$ cat config.mk
export PLATFORM = asap7
export DESIGN_NAME = ldl_fifo_rs_fwft
export DESIGN_NICKNAME = d
export VERILOG_FILES = /design/src/rtl/ldl_fifo_pkg.sv /design/src/rtl/ldl_fifo_ob2.sv /design/src/rtl/ldl_fifo_rs_fwft.sv
export SDC_FILE = /design/constraint.sdc
export NUM_CORES = 1
export LEC_CHECK = 0
export BUFFER_PORTS_ARGS = -buffer_cell BUFx2_ASAP7_75t_R
export CAP_MARGIN = 20
export CORE_MARGIN = 1.5
export CORE_UTILIZATION = 40
export CORNER = BC
export CTS_CLUSTER_DIAMETER = 10
export DETAILED_ROUTE_END_ITERATION = 6
export GPL_ROUTABILITY_DRIVEN = 0
export PLACE_DENSITY = 0.72
export RECOVER_POWER = 100
export SYNTH_ARGS = -nofsm -noshare
export SYNTH_HDL_FRONTEND = slang
export SYNTH_HIERARCHICAL = 1
export SYNTH_MINIMUM_KEEP_SIZE = 0
export SYNTH_SLANG_ARGS = --single-unit
$ cat constraint.sdc
# times in ps, capacitances in fF
create_clock -name clk -period 267 [get_ports clk]
set_input_delay 13.35 -clock clk [delete_from_list [all_inputs] [get_ports clk]]
set_output_delay 13.35 -clock clk [all_outputs]
set_load 0.5 [all_outputs]
$ cat src/rtl/ldl_fifo_pkg.sv
// ---------------------------------------------------------------------------
// ldl_fifo_pkg
//   Constants and types shared between the read-side and write-side FIFO
//   blocks.
//
//   LDL_FIFO_MEM_LAT : read latency of the backing RAM in cycles (registered
//                      read data, valid the cycle after the read enable).
//   ldl_fifo_occ_t   : width of the output-buffer occupancy count
//                      (out reg + skid reg + one in-flight RAM read, 0..3).
// ---------------------------------------------------------------------------
package ldl_fifo_pkg;

  localparam int unsigned LDL_FIFO_MEM_LAT = 1;

  typedef logic [1:0] ldl_fifo_occ_t;

endpackage

$ cat src/rtl/ldl_fifo_ob2.sv
// ---------------------------------------------------------------------------
// ldl_fifo_ob2
//   Two-entry output buffer for the read-ahead (first-word-fall-through) read
//   side. RAM words arrive one cycle after their read enable. Each word lands
//   in the out reg when the out reg is free after this cycle's pop. Otherwise
//   it lands in the skid reg. On a pop, the skid word moves into the out reg
//   so that word order is preserved. The parent limits read issue so that
//   out + skid + in-flight never exceeds two entries after a pop. Because of
//   this limit the skid reg cannot overflow.
//
// Ports
//   clk   in   clock, rising edge
//   rst   in   synchronous active-high reset; drops buffered and in-flight
//              words
//   mr    in   RAM read enable issued this cycle; becomes the in-flight flag
//   re    in   consumer pop request; ignored while the buffer is empty
//   md    in   RAM read data, valid while the in-flight flag is set
//   rd    out  out reg contents (head word)
//   empty out  out reg holds no word
//   pop   out  a word is consumed this cycle (re & out valid)
//   occ   out  out valid + skid valid + in-flight, before this cycle's pop
// ---------------------------------------------------------------------------
module ldl_fifo_ob2
  import ldl_fifo_pkg::*;
#(
  parameter int unsigned DW = 8
) (
  input  logic          clk,
  input  logic          rst,
  input  logic          mr,
  input  logic          re,
  input  logic [DW-1:0] md,
  output logic [DW-1:0] rd,
  output logic          empty,
  output logic          pop,
  output ldl_fifo_occ_t occ
);

  logic          ov_q, ov_d;
  logic          sv_q, sv_d;
  logic          pv_q;
  logic [DW-1:0] out_q, out_d;
  logic [DW-1:0] skid_q, skid_d;

  always_comb begin
    ov_d   = ov_q;
    sv_d   = sv_q;
    out_d  = out_q;
    skid_d = skid_q;
    pop    = re & ov_q;

    if (pop) begin
      if (sv_q) begin
        // The skid word moves to the head. The arriving word refills the skid.
        out_d = skid_q;
        if (pv_q) begin
          skid_d = md;
        end else begin
          sv_d = 1'b0;
        end
      end else if (pv_q) begin
        out_d = md;
      end else begin
        ov_d = 1'b0;
      end
    end else if (pv_q) begin
      // No pop happens this cycle. Head busy: park the word in the skid reg.
      // Head free: the word becomes the head.
      if (ov_q) begin
        skid_d = md;
        sv_d   = 1'b1;
      end else begin
        out_d = md;
        ov_d  = 1'b1;
      end
    end
  end

  always_ff @(posedge clk) begin
    if (rst) begin
      ov_q   <= 1'b0;
      sv_q   <= 1'b0;
      pv_q   <= 1'b0;
      out_q  <= '0;
      skid_q <= '0;
    end else begin
      ov_q   <= ov_d;
      sv_q   <= sv_d;
      pv_q   <= mr;
      out_q  <= out_d;
      skid_q <= skid_d;
    end
  end

  assign rd    = out_q;
  assign empty = ~ov_q;
  assign occ   = ldl_fifo_occ_t'({1'b0, ov_q}) + ldl_fifo_occ_t'({1'b0, sv_q})
               + ldl_fifo_occ_t'({1'b0, pv_q});

endmodule

$ cat src/rtl/ldl_fifo_rs_fwft.sv
// ---------------------------------------------------------------------------
// ldl_fifo_rs_fwft
//   Read side of a pointer-based FIFO that sits in front of a synchronous RAM
//   with one cycle of read latency. The block owns the read pointer. It
//   compares the read pointer with the write pointer from the write side and
//   issues RAM reads.
//     AHEAD = 1 : first-word-fall-through. Words are prefetched into a
//                 2-entry output buffer. rd shows the head word whenever
//                 empty is low. Sustained re gives one word per cycle.
//     AHEAD = 0 : standard read. An accepted re issues the RAM read, and
//                 rd = md in the following cycle.
//
// Configuration
//   LDL_FIFO_RS_CNT_EN  defined   : rcnt = (w_pt - r_pt) + buffered words
//                       undefined : rcnt tied to zero, no count logic
//
// Ports
//   clk   in   clock, rising edge
//   rst   in   synchronous active-high reset
//   re    in   consumer read/pop request; ignored while empty
//   empty out  no word available to the consumer
//   rd    out  read data to the consumer
//   ra    out  RAM read address (r_pt[AW-1:0])
//   mr    out  RAM read enable
//   md    in   RAM read data, valid the cycle after mr
//   w_pt  in   write pointer from the write side (AW+1 bits, wrap bit on top)
//   r_pt  out  read pointer to the write side
//   rcnt  out  occupancy seen by the consumer
// ---------------------------------------------------------------------------
module ldl_fifo_rs_fwft
  import ldl_fifo_pkg::*;
#(
  parameter int unsigned AW    = 8,
  parameter int unsigned DW    = 8,
  parameter int unsigned AHEAD = 1
) (
  input  logic          clk,
  input  logic          rst,
  input  logic          re,
  output logic          empty,
  output logic [DW-1:0] rd,
  output logic [AW-1:0] ra,
  output logic          mr,
  input  logic [DW-1:0] md,
  input  logic [AW:0]   w_pt,
  output logic [AW:0]   r_pt,
  output logic [AW:0]   rcnt
);

  logic [AW:0] r_pt_q, r_pt_d;
  logic        mem_ne;

`ifdef LDL_FIFO_RS_CNT_EN
  ldl_fifo_occ_t buf_cnt;
`endif

  assign mem_ne = (r_pt_q != w_pt);

  generate
    if (AHEAD != 0) begin : g_ahead
      ldl_fifo_occ_t occ;
      ldl_fifo_occ_t occ_after;
      logic          pop;

      ldl_fifo_ob2 #(
        .DW (DW)
      ) u_ob2 (
        .clk   (clk),
        .rst   (rst),
        .mr    (mr),
        .re    (re),
        .md    (md),
        .rd    (rd),
        .empty (empty),
        .pop   (pop),
        .occ   (occ)
      );

      // Fetch only while out + skid + in-flight stays within two entries
      // after this cycle's pop. pop implies out valid, so no underflow.
      assign occ_after = occ - ldl_fifo_occ_t'({1'b0, pop});
      assign mr        = ~rst & mem_ne & (occ_after < 2'd2);

`ifdef LDL_FIFO_RS_CNT_EN
      assign buf_cnt = occ;
`endif
    end else begin : g_std
      assign mr    = ~rst & re & mem_ne;
      assign empty = ~mem_ne;
      assign rd    = md;

`ifdef LDL_FIFO_RS_CNT_EN
      assign buf_cnt = '0;
`endif
    end
  endgenerate

  always_comb begin
    r_pt_d = r_pt_q;
    if (mr) begin
      r_pt_d = r_pt_q + 1'b1;
    end
  end

  always_ff @(posedge clk) begin
    if (rst) begin
      r_pt_q <= '0;
    end else begin
      r_pt_q <= r_pt_d;
    end
  end

  assign r_pt = r_pt_q;
  assign ra   = r_pt_q[AW-1:0];

`ifdef LDL_FIFO_RS_CNT_EN
  assign rcnt = (w_pt - r_pt_q) + {{(AW - 1){1'b0}}, buf_cnt};
`else
  assign rcnt = '0;
`endif

endmodule

$ cat asap7_excerpts/config.mk
# Some lines of asap7/config.mk
# A value set with ?= is a default, which the design's own settings replace.
export DONT_USE_CELLS          = *x1p*_ASAP7* *xp*_ASAP7*
export DONT_USE_CELLS          += SDF* ICG*
export IO_PLACER_H             ?= M4
export IO_PLACER_V             ?= M5
export MIN_ROUTING_LAYER       ?= M2
export MIN_CLK_ROUTING_LAYER   ?= M4
export MAX_ROUTING_LAYER       ?= M7
$ cat asap7_excerpts/tech.lef
# Some lines of asap7/lef/asap7_tech_1x_201209.lef
LAYER M1
  TYPE ROUTING ;
  DIRECTION VERTICAL ;
  PITCH 0.036 ;
  WIDTH 0.018 ;
END M1
LAYER M2
  TYPE ROUTING ;
  DIRECTION HORIZONTAL ;
  WIDTH 0.018 ;
  PITCH 0.045 0.036 ;
END M2
LAYER M3
  TYPE ROUTING ;
  DIRECTION VERTICAL ;
  PITCH 0.036 ;
  WIDTH 0.018 ;
END M3
LAYER M4
  TYPE ROUTING ;
  DIRECTION HORIZONTAL ;
  PITCH 0.048 ;
  WIDTH 0.024 ;
END M4
LAYER M5
  TYPE ROUTING ;
  DIRECTION VERTICAL ;
  PITCH 0.048 ;
  WIDTH 0.024 ;
END M5
LAYER M6
  TYPE ROUTING ;
  DIRECTION HORIZONTAL ;
  PITCH 0.064 ;
  WIDTH 0.032 ;
END M6
LAYER M7
  TYPE ROUTING ;
  DIRECTION VERTICAL ;
  PITCH 0.064 ;
  WIDTH 0.032 ;
  TYPE ROUTING ;
  DIRECTION VERTICAL ;
END M7
# Some lines of asap7/lef/asap7sc7p5t_28_R_1x_220121a.lef
SITE asap7sc7p5t
  CLASS CORE ;
  SIZE 0.054 BY 0.270 ;
END asap7sc7p5t
$ cat asap7_excerpts/setRC.tcl
# Some lines of asap7/setRC.tcl
# Resistance in kohm and capacitance in fF, per um of wire. Final timing uses extracted values instead.
set_layer_rc -layer M2 -resistance 4.62311E-02 -capacitance 1.84542E-01
set_layer_rc -layer M3 -resistance 3.63251E-02 -capacitance 1.53955E-01
set_layer_rc -layer M4 -resistance 2.03083E-02 -capacitance 1.89434E-01
set_layer_rc -layer M5 -resistance 1.93005E-02 -capacitance 1.71593E-01
set_layer_rc -layer M6 -resistance 1.18619E-02 -capacitance 1.76146E-01
set_layer_rc -layer M7 -resistance 1.25311E-02 -capacitance 1.47030E-01
set_wire_rc -signal -resistance 3.23151E-02 -capacitance 1.73323E-01
set_wire_rc -clock -resistance 5.13971E-02 -capacitance 1.44549E-01
$ cat asap7_excerpts/cells.lib
/* Parts of the Liberty data used for synthesis and timing (excerpt, values as in the source). It
   holds, for a selection of cell families, the type with the most instances after synthesis. It
   also covers part of the worst setup path after layout. Delay tables are given for some arcs of
   that path, cut to the rows and columns near its slews and loads. Of an arc's conditions, only
   those that set its delay on the path are kept. The other tables are samples, cut to their first
   index points. Units and nominal conditions, the same in each file, are given once. Everything
   else is left out. */
/* asap7/lib/NLDM/asap7sc7p5t_INVBUF_RVT_FF_nldm_220122.lib.gz */
library (asap7sc7p5t_INVBUF_RVT_FF_nldm_211120) {
  delay_model : table_lookup;
  capacitive_load_unit (1,ff);
  leakage_power_unit : "1pW";
  time_unit : "1ps";
  voltage_unit : "1V";
  input_threshold_pct_fall : 50;
  input_threshold_pct_rise : 50;
  nom_temperature : 0;
  nom_voltage : 0.77;
  output_threshold_pct_fall : 50;
  output_threshold_pct_rise : 50;
  slew_lower_threshold_pct_fall : 10;
  slew_lower_threshold_pct_rise : 10;
  slew_upper_threshold_pct_fall : 90;
  slew_upper_threshold_pct_rise : 90;
  operating_conditions (PVT_0P77V_0C) {
    process : 1;
    temperature : 0;
    voltage : 0.77;
  }
  lu_table_template (delay_template_7x7_x1) {
    variable_1 : input_net_transition;
    variable_2 : total_output_net_capacitance;
  }
  cell (BUFx2_ASAP7_75t_R) {
    area : 0.0729;
    leakage_power () {
      value : 86.9786;
    }
    pin (Y) {
      direction : output;
      function : "A";
      timing () {
        related_pin : "A";
        timing_sense : positive_unate;
        timing_type : combinational;
        cell_rise (delay_template_7x7_x1) {
          index_1 ("5, 10, 20");
          index_2 ("1.44, 2.88");
          values ( \
            "12.833, 15.1458", \
            "14.375, 16.6819", \
            "17.1077, 19.4002" \
          );
        }
      }
    }
    pin (A) {
      direction : input;
      capacitance : 0.577042;
    }
  }
  cell (INVx1_ASAP7_75t_R) {
    area : 0.04374;
    leakage_power () {
      value : 32.6162;
    }
    pin (Y) {
      direction : output;
      function : "!A";
      timing () {
        related_pin : "A";
        timing_sense : negative_unate;
        timing_type : combinational;
        cell_rise (delay_template_7x7_x1) {
          index_1 ("10, 20, 40");
          index_2 ("0.72, 1.44, 2.88");
          values ( \
            "6.61307, 8.77241, 12.5882", \
            "8.68634, 11.5546, 16.0743", \
            "11.5826, 15.3862, 21.4407" \
          );
        }
      }
    }
    pin (A) {
      direction : input;
      capacitance : 0.683716;
    }
  }
}
/* asap7/lib/NLDM/asap7sc7p5t_OA_RVT_FF_nldm_211120.lib.gz */
library (asap7sc7p5t_OA_RVT_FF_nldm_211120) {
  cell (OA211x2_ASAP7_75t_R) {
    area : 0.11664;
    leakage_power () {
      value : 109.87;
    }
    pin (Y) {
      direction : output;
      function : "(A1 * B * C) + (A2 * B * C)";
    }
    pin (A1) {
      direction : input;
      capacitance : 0.541166;
    }
    pin (A2) {
      direction : input;
      capacitance : 0.570419;
    }
    pin (B) {
      direction : input;
      capacitance : 0.437017;
    }
    pin (C) {
      direction : input;
      capacitance : 0.447261;
    }
  }
}
/* asap7/lib/NLDM/asap7sc7p5t_SIMPLE_RVT_FF_nldm_211120.lib.gz */
library (asap7sc7p5t_SIMPLE_RVT_FF_nldm_250407) {
  lu_table_template (delay_template_7x7) {
    variable_1 : input_net_transition;
    variable_2 : total_output_net_capacitance;
  }
  cell (FAx1_ASAP7_75t_R) {
    area : 0.20412;
    pin (CON) {
      direction : output;
      function : "(!A * !B) + (!A * !CI) + (!B * !CI)";
    }
    pin (SN) {
      direction : output;
      function : "(A * B * !CI) + (A * !B * CI) + (!A * B * CI) + (!A * !B * !CI)";
      timing () {
        related_pin : "CI";
        timing_sense : positive_unate;
        timing_type : combinational;
        when : "(A * !B)";
        cell_rise (delay_template_7x7) {
          index_1 ("10, 20");
          index_2 ("0.72, 1.44, 2.88");
          values ( \
            "26.6817, 35.5693, 53.0608", \
            "29.3073, 38.3929, 56.0334" \
          );
        }
      }
    }
    pin (A) {
      direction : input;
      capacitance : 2.04328;
    }
    pin (B) {
      direction : input;
      capacitance : 2.24198;
    }
    pin (CI) {
      direction : input;
      capacitance : 1.65129;
    }
  }
  cell (NAND2x1_ASAP7_75t_R) {
    area : 0.08748;
    cell_leakage_power : 73.0228;
    leakage_power () {
      value : 73.0228;
    }
    pin (Y) {
      direction : output;
      function : "(!A) + (!B)";
    }
    pin (A) {
      direction : input;
      capacitance : 1.07898;
    }
    pin (B) {
      direction : input;
      capacitance : 1.08055;
    }
  }
  cell (OR2x2_ASAP7_75t_R) {
    area : 0.08748;
    pin (Y) {
      direction : output;
      function : "(A) + (B)";
      timing () {
        related_pin : "B";
        timing_sense : positive_unate;
        timing_type : combinational;
        cell_rise (delay_template_7x7) {
          index_1 ("5, 10, 20");
          index_2 ("2.88, 5.76, 11.52");
          values ( \
            "15.8733, 20.0137, 27.7897", \
            "17.3886, 21.5341, 29.3215", \
            "20.1622, 24.3099, 32.0981" \
          );
        }
      }
    }
    pin (A) {
      direction : input;
      capacitance : 0.574119;
    }
    pin (B) {
      direction : input;
      capacitance : 0.572042;
    }
  }
}
/* asap7/lib/NLDM/asap7sc7p5t_SEQ_RVT_FF_nldm_220123.lib */
library (asap7sc7p5t_SEQ_RVT_FF_nldm_220123) {
  lu_table_template (delay_template_7x7) {
    variable_1 : input_net_transition;
    variable_2 : total_output_net_capacitance;
  }
  power_lut_template (passive_power_template_7x1) {
    variable_1 : input_transition_time;
  }
  cell (DFFHQNx1_ASAP7_75t_R) {
    area : 0.2916;
    leakage_power () {
      value : 150.698;
    }
    pin (QN) {
      direction : output;
      function : "IQN";
      timing () {
        related_pin : "CLK";
        timing_sense : non_unate;
        timing_type : rising_edge;
        cell_fall (delay_template_7x7) {
          index_1 ("10, 20, 40");
          index_2 ("2.88, 5.76, 11.52");
          values ( \
            "43.095, 51.954, 66.7169", \
            "45.8049, 54.6668, 69.46", \
            "49.7248, 58.5865, 73.3693" \
          );
        }
      }
    }
    pin (CLK) {
      direction : input;
      capacitance : 0.52201;
      internal_power () {
        when : "(!D * !QN)";
        fall_power (passive_power_template_7x1) {
          index_1 ("5, 10, 20");
          values ( \
            "0.729938, 0.724046, 0.718802" \
          );
        }
      }
    }
    pin (D) {
      direction : input;
      capacitance : 0.62135;
    }
    ff (IQN,IQNN) {
      clocked_on : "CLK";
      next_state : "!D";
    }
  }
}
# Word-level counts from Yosys, hierarchy flattened
# Cells that the tools add are included.
[totals] input_bits=20 reg_bits=28
[classes] order_cmp=1 muxes=18 n_bitwise=5 addsub=4 n_eq_ne=6 n_reduce_logical=7
[ops] operator="$mux W8" count=9
[ops] operator="$add A9 B1 Y9 const B" count=1
[ops] operator="$mux W1" count=9
[ops] operator="$ne A9 B9 Y1" count=1
[ops] operator="$ne A2 B2 Y1 const B" count=4
[ops] operator="$reduce_and A3 Y1" count=2
[ops] operator="$reduce_bool A2 Y1" count=3
[ops] operator="$reduce_and A4 Y1" count=1
[ops] operator="$and A1 B1 Y1" count=3
[ops] operator="$add A1 B1 Y2" count=1
[ops] operator="$add A2 B1 Y2" count=1
[ops] operator="$lt A2 B2 Y1 const B" count=1
[ops] operator="$ne A2 B1 Y1 const B" count=1
[ops] operator="$not A1 Y1" count=2
[ops] operator="$reduce_and A2 Y1" count=1
[ops] operator="$sub A2 B1 Y2" count=1

# Longest topological paths before layout
[depth] word_depth=5 depth_mapped=9

# Modules after synthesis
# The synthesis kept the hierarchy.
[by_module_without_submodules] mod="ldl_fifo_ob2" area_each_um2=14.143 cells_per_inst=101 n_inst=1
[by_module_without_submodules] mod="ldl_fifo_rs_fwft" area_each_um2=10.993 cells_per_inst=99 n_inst=1

# Worst setup path before layout
# No wires, ideal clock.
[synth_path] path_type="register to register" from="register g_ahead.u_ob2.ov_q" to="register r_pt_q[3] (netlist: r_pt[3])" period_less_slack_ps=247.4 n_path_buf=1 stages_incl_launch_ff=10 path_slack_ps=19.6 arrival_time_ps=232.2 setup_time_ps=15.2 path_cell_list="DFFHQNx1 > INVx1 > BUFx2 > FAx1 > INVx1 > INVx1 > AO21x1 > AND5x1 > AO21x1 > AND3x2"
[synth_between] elab_chain_cells=5 word_cells_on_any_way=6 classes_between="add/sub (3); order compare (1); bitwise (2)"
[synth_lines] element="start: declaration" line_no="ldl_fifo_ob2.sv:39" source="logic ov_q, ov_d;"
[synth_lines] element="start signal: assignment" line_no="ldl_fifo_ob2.sv:87" source="ov_q <= ov_d;"
[synth_lines] element="$add A1 B1 Y2" line_no="ldl_fifo_ob2.sv:97" source="assign occ = ldl_fifo_occ_t'({1'b0, ov_q}) + ldl_fifo_occ_t'({1'b0, sv_q})"
[synth_lines] element="$add A2 B1 Y2" line_no="ldl_fifo_ob2.sv:98" source="+ ldl_fifo_occ_t'({1'b0, pv_q});"
[synth_lines] element="via g_ahead.occ[0]" line_no="ldl_fifo_rs_fwft.sv:61" source="ldl_fifo_occ_t occ;"
[synth_lines] element="$sub A2 B1 Y2" line_no="ldl_fifo_rs_fwft.sv:81" source="assign occ_after = occ - ldl_fifo_occ_t'({1'b0, pop});"
[synth_lines] element="$lt A2 B2 Y1" line_no="ldl_fifo_rs_fwft.sv:82" source="assign mr = ~rst & mem_ne & (occ_after < 2'd2);"
[synth_lines] element="$and A1 B1 Y1" line_no="ldl_fifo_rs_fwft.sv:82"
[synth_lines] element="end signal: assignment" line_no="ldl_fifo_rs_fwft.sv:109" source="r_pt_q <= r_pt_d;"
[synth_lines] element="end: declaration" line_no="ldl_fifo_rs_fwft.sv:50" source="logic [AW:0] r_pt_q, r_pt_d;"
# The timed path passes the listed nets, and every way through them passes these cells.
# A chain may end at the register's enable or synchronous reset.

# Worst setup path after layout
[layout_path] from="register g_ahead.u_ob2.pv_q" to="output port mr"
[layout_between] elab_chain_cells=4
[layout_lines] element="start: declaration" line_no="ldl_fifo_ob2.sv:41" source="logic pv_q;"
[layout_lines] element="start signal: assignment" line_no="ldl_fifo_ob2.sv:89" source="pv_q <= mr;"
[layout_lines] element="$add A2 B1 Y2" line_no="ldl_fifo_ob2.sv:98"
[layout_lines] element="via g_ahead.occ[0]" line_no="ldl_fifo_rs_fwft.sv:61"
[layout_lines] element="$sub A2 B1 Y2" line_no="ldl_fifo_rs_fwft.sv:81"
[layout_lines] element="$lt A2 B2 Y1" line_no="ldl_fifo_rs_fwft.sv:82"
[layout_lines] element="$and A1 B1 Y1" line_no="ldl_fifo_rs_fwft.sv:82"
[layout_lines] element="end: declaration" line_no="ldl_fifo_rs_fwft.sv:43" source="output logic mr,"
# The timed path passes the listed nets, and every way through them passes these cells.

# Use of the excerpt's cells after synthesis
[synth_cells_by_type] cell="INVx1" count=36 total_area_um2=1.575
[synth_cells_by_type] cell="DFFHQNx1" count=28 total_area_um2=8.165
[synth_cells_by_type] cell="BUFx2" count=20 total_area_um2=1.458
[synth_cells_by_type] cell="NAND2x1" count=12 total_area_um2=1.050
[synth_cells_by_type] cell="OA211x2" count=11 total_area_um2=1.283
[synth_cells_by_type] cell="OR2x2" count=2 total_area_um2=0.175
[synth_cells_by_type] cell="FAx1" count=1 total_area_um2=0.204
[synth_cells_by_type] cell="other types (28)" count=90 total_area_um2=11.227
[synth_cells_by_type] cell="all cells" count=200 total_area_um2=25.136

# Cell delays on the worst setup path of the routed design
# Loads are pin plus wire capacitance. Wire resistance can move a delay away from a plain table lookup.
[layout_path_start] path_type="register to output" launch_clk_at_ps=37.4
[layout_path_arcs] cell="DFFHQNx1" arc="CLK -> QN" edges="rise -> fall" input_wire_delay_ps=0.0 input_slew_ps=34.9 load_fF=3.98 arc_delay_ps=52.0
[layout_path_arcs] cell="INVx1" arc="A -> Y" edges="fall -> rise" input_wire_delay_ps=0.3 input_slew_ps=31.1 load_fF=1.71 arc_delay_ps=14.7
[layout_path_arcs] cell="FAx1" arc="CI -> SN" edges="rise -> rise" input_wire_delay_ps=0.0 input_slew_ps=18.1 load_fF=0.78 arc_delay_ps=29.5
[layout_path_arcs] cell="INVx1" arc="A -> Y" edges="rise -> fall" input_wire_delay_ps=0.1 input_slew_ps=26.7 load_fF=2.14 arc_delay_ps=13.3
[layout_path_arcs] cell="INVx1" arc="A -> Y" edges="fall -> rise" input_wire_delay_ps=0.1 input_slew_ps=17.0 load_fF=1.35 arc_delay_ps=10.3
[layout_path_arcs] cell="AND3x1" arc="B -> Y" edges="rise -> rise" input_wire_delay_ps=0.1 input_slew_ps=12.6 load_fF=1.39 arc_delay_ps=20.6
[layout_path_arcs] cell="OR2x2" arc="B -> Y" edges="rise -> rise" input_wire_delay_ps=0.1 input_slew_ps=13.1 load_fF=3.90 arc_delay_ps=19.6
[layout_path_arcs] cell="AND3x1" arc="B -> Y" edges="rise -> rise" input_wire_delay_ps=0.3 input_slew_ps=15.2 load_fF=1.55 arc_delay_ps=21.6
[layout_path_arcs] cell="BUFx2" arc="A -> Y" edges="rise -> rise" input_wire_delay_ps=0.2 input_slew_ps=14.7 load_fF=0.71 arc_delay_ps=14.5
[layout_path_end] arrival_time_ps=234.7 required_ps=253.7 path_slack_ps=19.0

==> flow_summary.yaml <==
setup_path:
  crit_type: "reg -> out"
  worstPathRequired_ps: 254
  arrival_ps: 235
  worst_r2r_path_depth: 8
  start_kind: "register"
  cp-endpoint: "mr"
  endpoint_kind: "output pin"
  r2r-end: "r_pt[3]$_SDFFE_PP0P_"
  r2r_slack_ps: 45
  cp_max_fo: 4
  crit_start: "g_ahead.u_ob2/pv_q$_SDFF_PP0_"
  r2r_start: "g_ahead.u_ob2/pv_q$_SDFF_PP0_"
detailed_routing:
  via_per_inst: 6.24
  drt_iter0_drc: 46
  first_pass_iters: 3
  drc: 0
  m3_length_um: 223
  drt_wl_total_um: 513
  ant_nets: 0
  via_count: 1902
  routed-wl-m4_um: 36
  highest-signal-layer: "M5"
  avgRoutedWirePerCell_um: 1.68
  drt-m2-wl_um: 217
power:
  powerDensity_nw_per_um2: 10400
  total_leakage_power_uw: 0.0173
  total_power_uw: 308
  ir_drop_mv: 3.44
synth:
  netlist_area_um2: 25.1
  yosys_warnings: 33
  synth.avg_cell_area_um2: 0.126
  yosysTopAreaCell: "DFFHQNx1"
  yosysMostFrequentCell: "INVx1"
  ys.flop_type: "DFFHQNx1"
  synthTopCellsByArea: "DFFHQNx1 (32%), AO31x2 (7.4%), INVx1 (6.3%)"
  synthArstFlopShare_pct: 0
  seq_area_frac_synth_pct: 32.5
  synth_top_area_share_pct: 32.5
  synth.distinct_cells: 35
  synth.ff_latch_count: 28
  synthCells: 200
  synth_common_cells: "INVx1 (36), DFFHQNx1 (28), BUFx2 (20)"
status:
  status: "finished, final reports clean"
sta:
  fin_crit_sh_pct: 92.9
  fin_setup_tns_ps: 0
  max_freq_mhz: 4030
  finalSetupViolations: 0
  relSlewSlack_pct: 81.7
  holdWs_ps: 6.16
  min_period_ps: 248
  drv_slew: 0
  worstMarginPinSlew_ps: 58.6
  rsz0062_at_grt: "false"
  skew_ps: 3.25
  hold_viol_final: 0
clocking:
  ctsLongestPathBuffers: 2
  numClockSinks: 28
  cts_made_buffers: 3
  cts_root_buf: "BUFx2"
  clk_latency_ps: 38
  clk_pin_slew_ps: 35
  htreeDepth: 1
  cts_tree: "done"
floorplanning:
  die_x_um: 10.9
  fp.coreArea_um2: 59.6
  rows: 28
  initial_utilization_pct: 42.2
  io_pins: 56
  die-area_um2: 119
  die_h_um: 10.9
placement:
  dp_hpwl_um: 401
  port_buffers: 46
hold_path:
  holdCritPathClass: "in -> reg"
layout:
  area_delta_synth_final_pct: 17.7
  fin_util_pct: 49.7
  nFillCells: 314
  nets: 271
  regArea_um2: 8.16
  drive_above_1_share_pct: 42.2
  multi_input_comb_area_um2: 12.7
  antenna_cells: 0
job:
  maxCapViolCount: 0
grt:
  grt_max_degree: 19
  globalRouteTotalUtil_pct: 5.10
  grt_pass1_vias: 1783
  grt_pass1_wl_um: 822
  gr-total-overflow: 0
worst max-delay path, cell delays in order (launching register included):
cell	delay, ps
DFFHQNx1	52
INVx1	15
FAx1	30
INVx1	13
INVx1	10
AND3x1	21
OR2x2	20
AND3x1	22
BUFx2	14
logic make-up (layout without fill, tap and decap cells):
group           after synthesis  in the layout  share of synthesized area, %
buf+inv                      65            106                          16.9
compound gates               53             53                          28.2
fa+ha+maj                     1              1                         0.812
other cells                   1              9                         0.174
xor+xnor                      4              4                          2.61
simple gates                 48             48                          18.8
flops                        28             28                          32.5
per-layer routing:
metal | up-vias | track usage [%]
M1 | 764 | -
M4 | 40 | 1.39
M7 | - | 0
M6 | 0 | 0
M3 | 109 | 9.02
M2 | 989 | 11.9
M5 | 0 | 2.70
state kept, by name, indices dropped and copies added (netlist names):
name and cells:
r_pt 9, g_ahead.u_ob2/rd 8, g_ahead.u_ob2/skid_q 8, g_ahead.u_ob2/ov_q 1, g_ahead.u_ob2/pv_q 1, g_ahead.u_ob2/sv_q 1
layout make-up:
type / count / area share, %
clock buffer: 4 / 1.13
inverter: 39 / 5.86
multi-input combinational: 106 / 42.8
sequential: 28 / 27.6
tap: 56 / 5.52
tie: 9 / 1.33
timing repair buffer: 63 / 15.8
stage by stage:
| step | worst slack [ps] | instances | cell area [µm²] |
|---|---|---|---|
| 2_1_floorplan | 19.6 | 208 | 25.5 |
| 3_3_place_gp | 36.2 | 288 | 28.3 |
| 3_5_place_dp | 33.1 | 288 | 28.3 |
| 4_1_cts | 7.33 | 302 | 29.4 |
| 5_1_grt | 7.73 | 305 | 29.6 |
| 6_report | 19.0 | 305 | 29.6 |
report_power, final:
part	internal (µW)	switching [µW]
Sequential	166	3.72
Clock	24.5	48.7
Combinational	32.8	32.0
Total	223	84.4
worst min-delay path by stage:
stage	startpoint	endpoint	slack, ps	cells after the start
global route	md[7]	g_ahead.u_ob2/skid_q[7]$_SDFFE_PP0P_	5	3
CTS	md[6]	g_ahead.u_ob2/skid_q[6]$_SDFFE_PP0P_	6	3
floorplan	rst	g_ahead.u_ob2/ov_q$_SDFFE_PP0P_	8	1
detailed placement	rst	g_ahead.u_ob2/ov_q$_SDFFE_PP0P_	29	2
global placement	rst	g_ahead.u_ob2/ov_q$_SDFFE_PP0P_	29	2
finish	md[7]	g_ahead.u_ob2/skid_q[7]$_SDFFE_PP0P_	6	3
timing repair:
action,CTS,global route
setup buffers,0,3
resized for setup,0,1
hold buffers,10,0
hold endpoints to repair,19,0
setup endpoints to repair,0,1
cells in the final DEF, fill, tap and decap left out:
master,instances
AND2x2,2
AND3x1,7
AND3x2,4
AND4x1,3
AND5x1,2
AO211x2,1
AO21x1,9
AO221x1,3
AO22x1,1
AO31x2,8
AO32x1,8
AOI211x1,1
AOI21x1,5
BUFx2,61
BUFx3,5
BUFx4f,1
DFFHQNx1,28
FAx1,1
INVx1,38
INVx3,1
NAND2x1,12
NAND2x2,1
NOR2x1,1
NOR3x1,2
OA211x2,11
OA21x2,5
OAI22x1,1
OR2x2,2
OR3x1,2
OR4x1,9
OR5x1,1
TIELOx1,9
XNOR2x1,1
XNOR2x2,3
(Power assumes the default switching activity.)
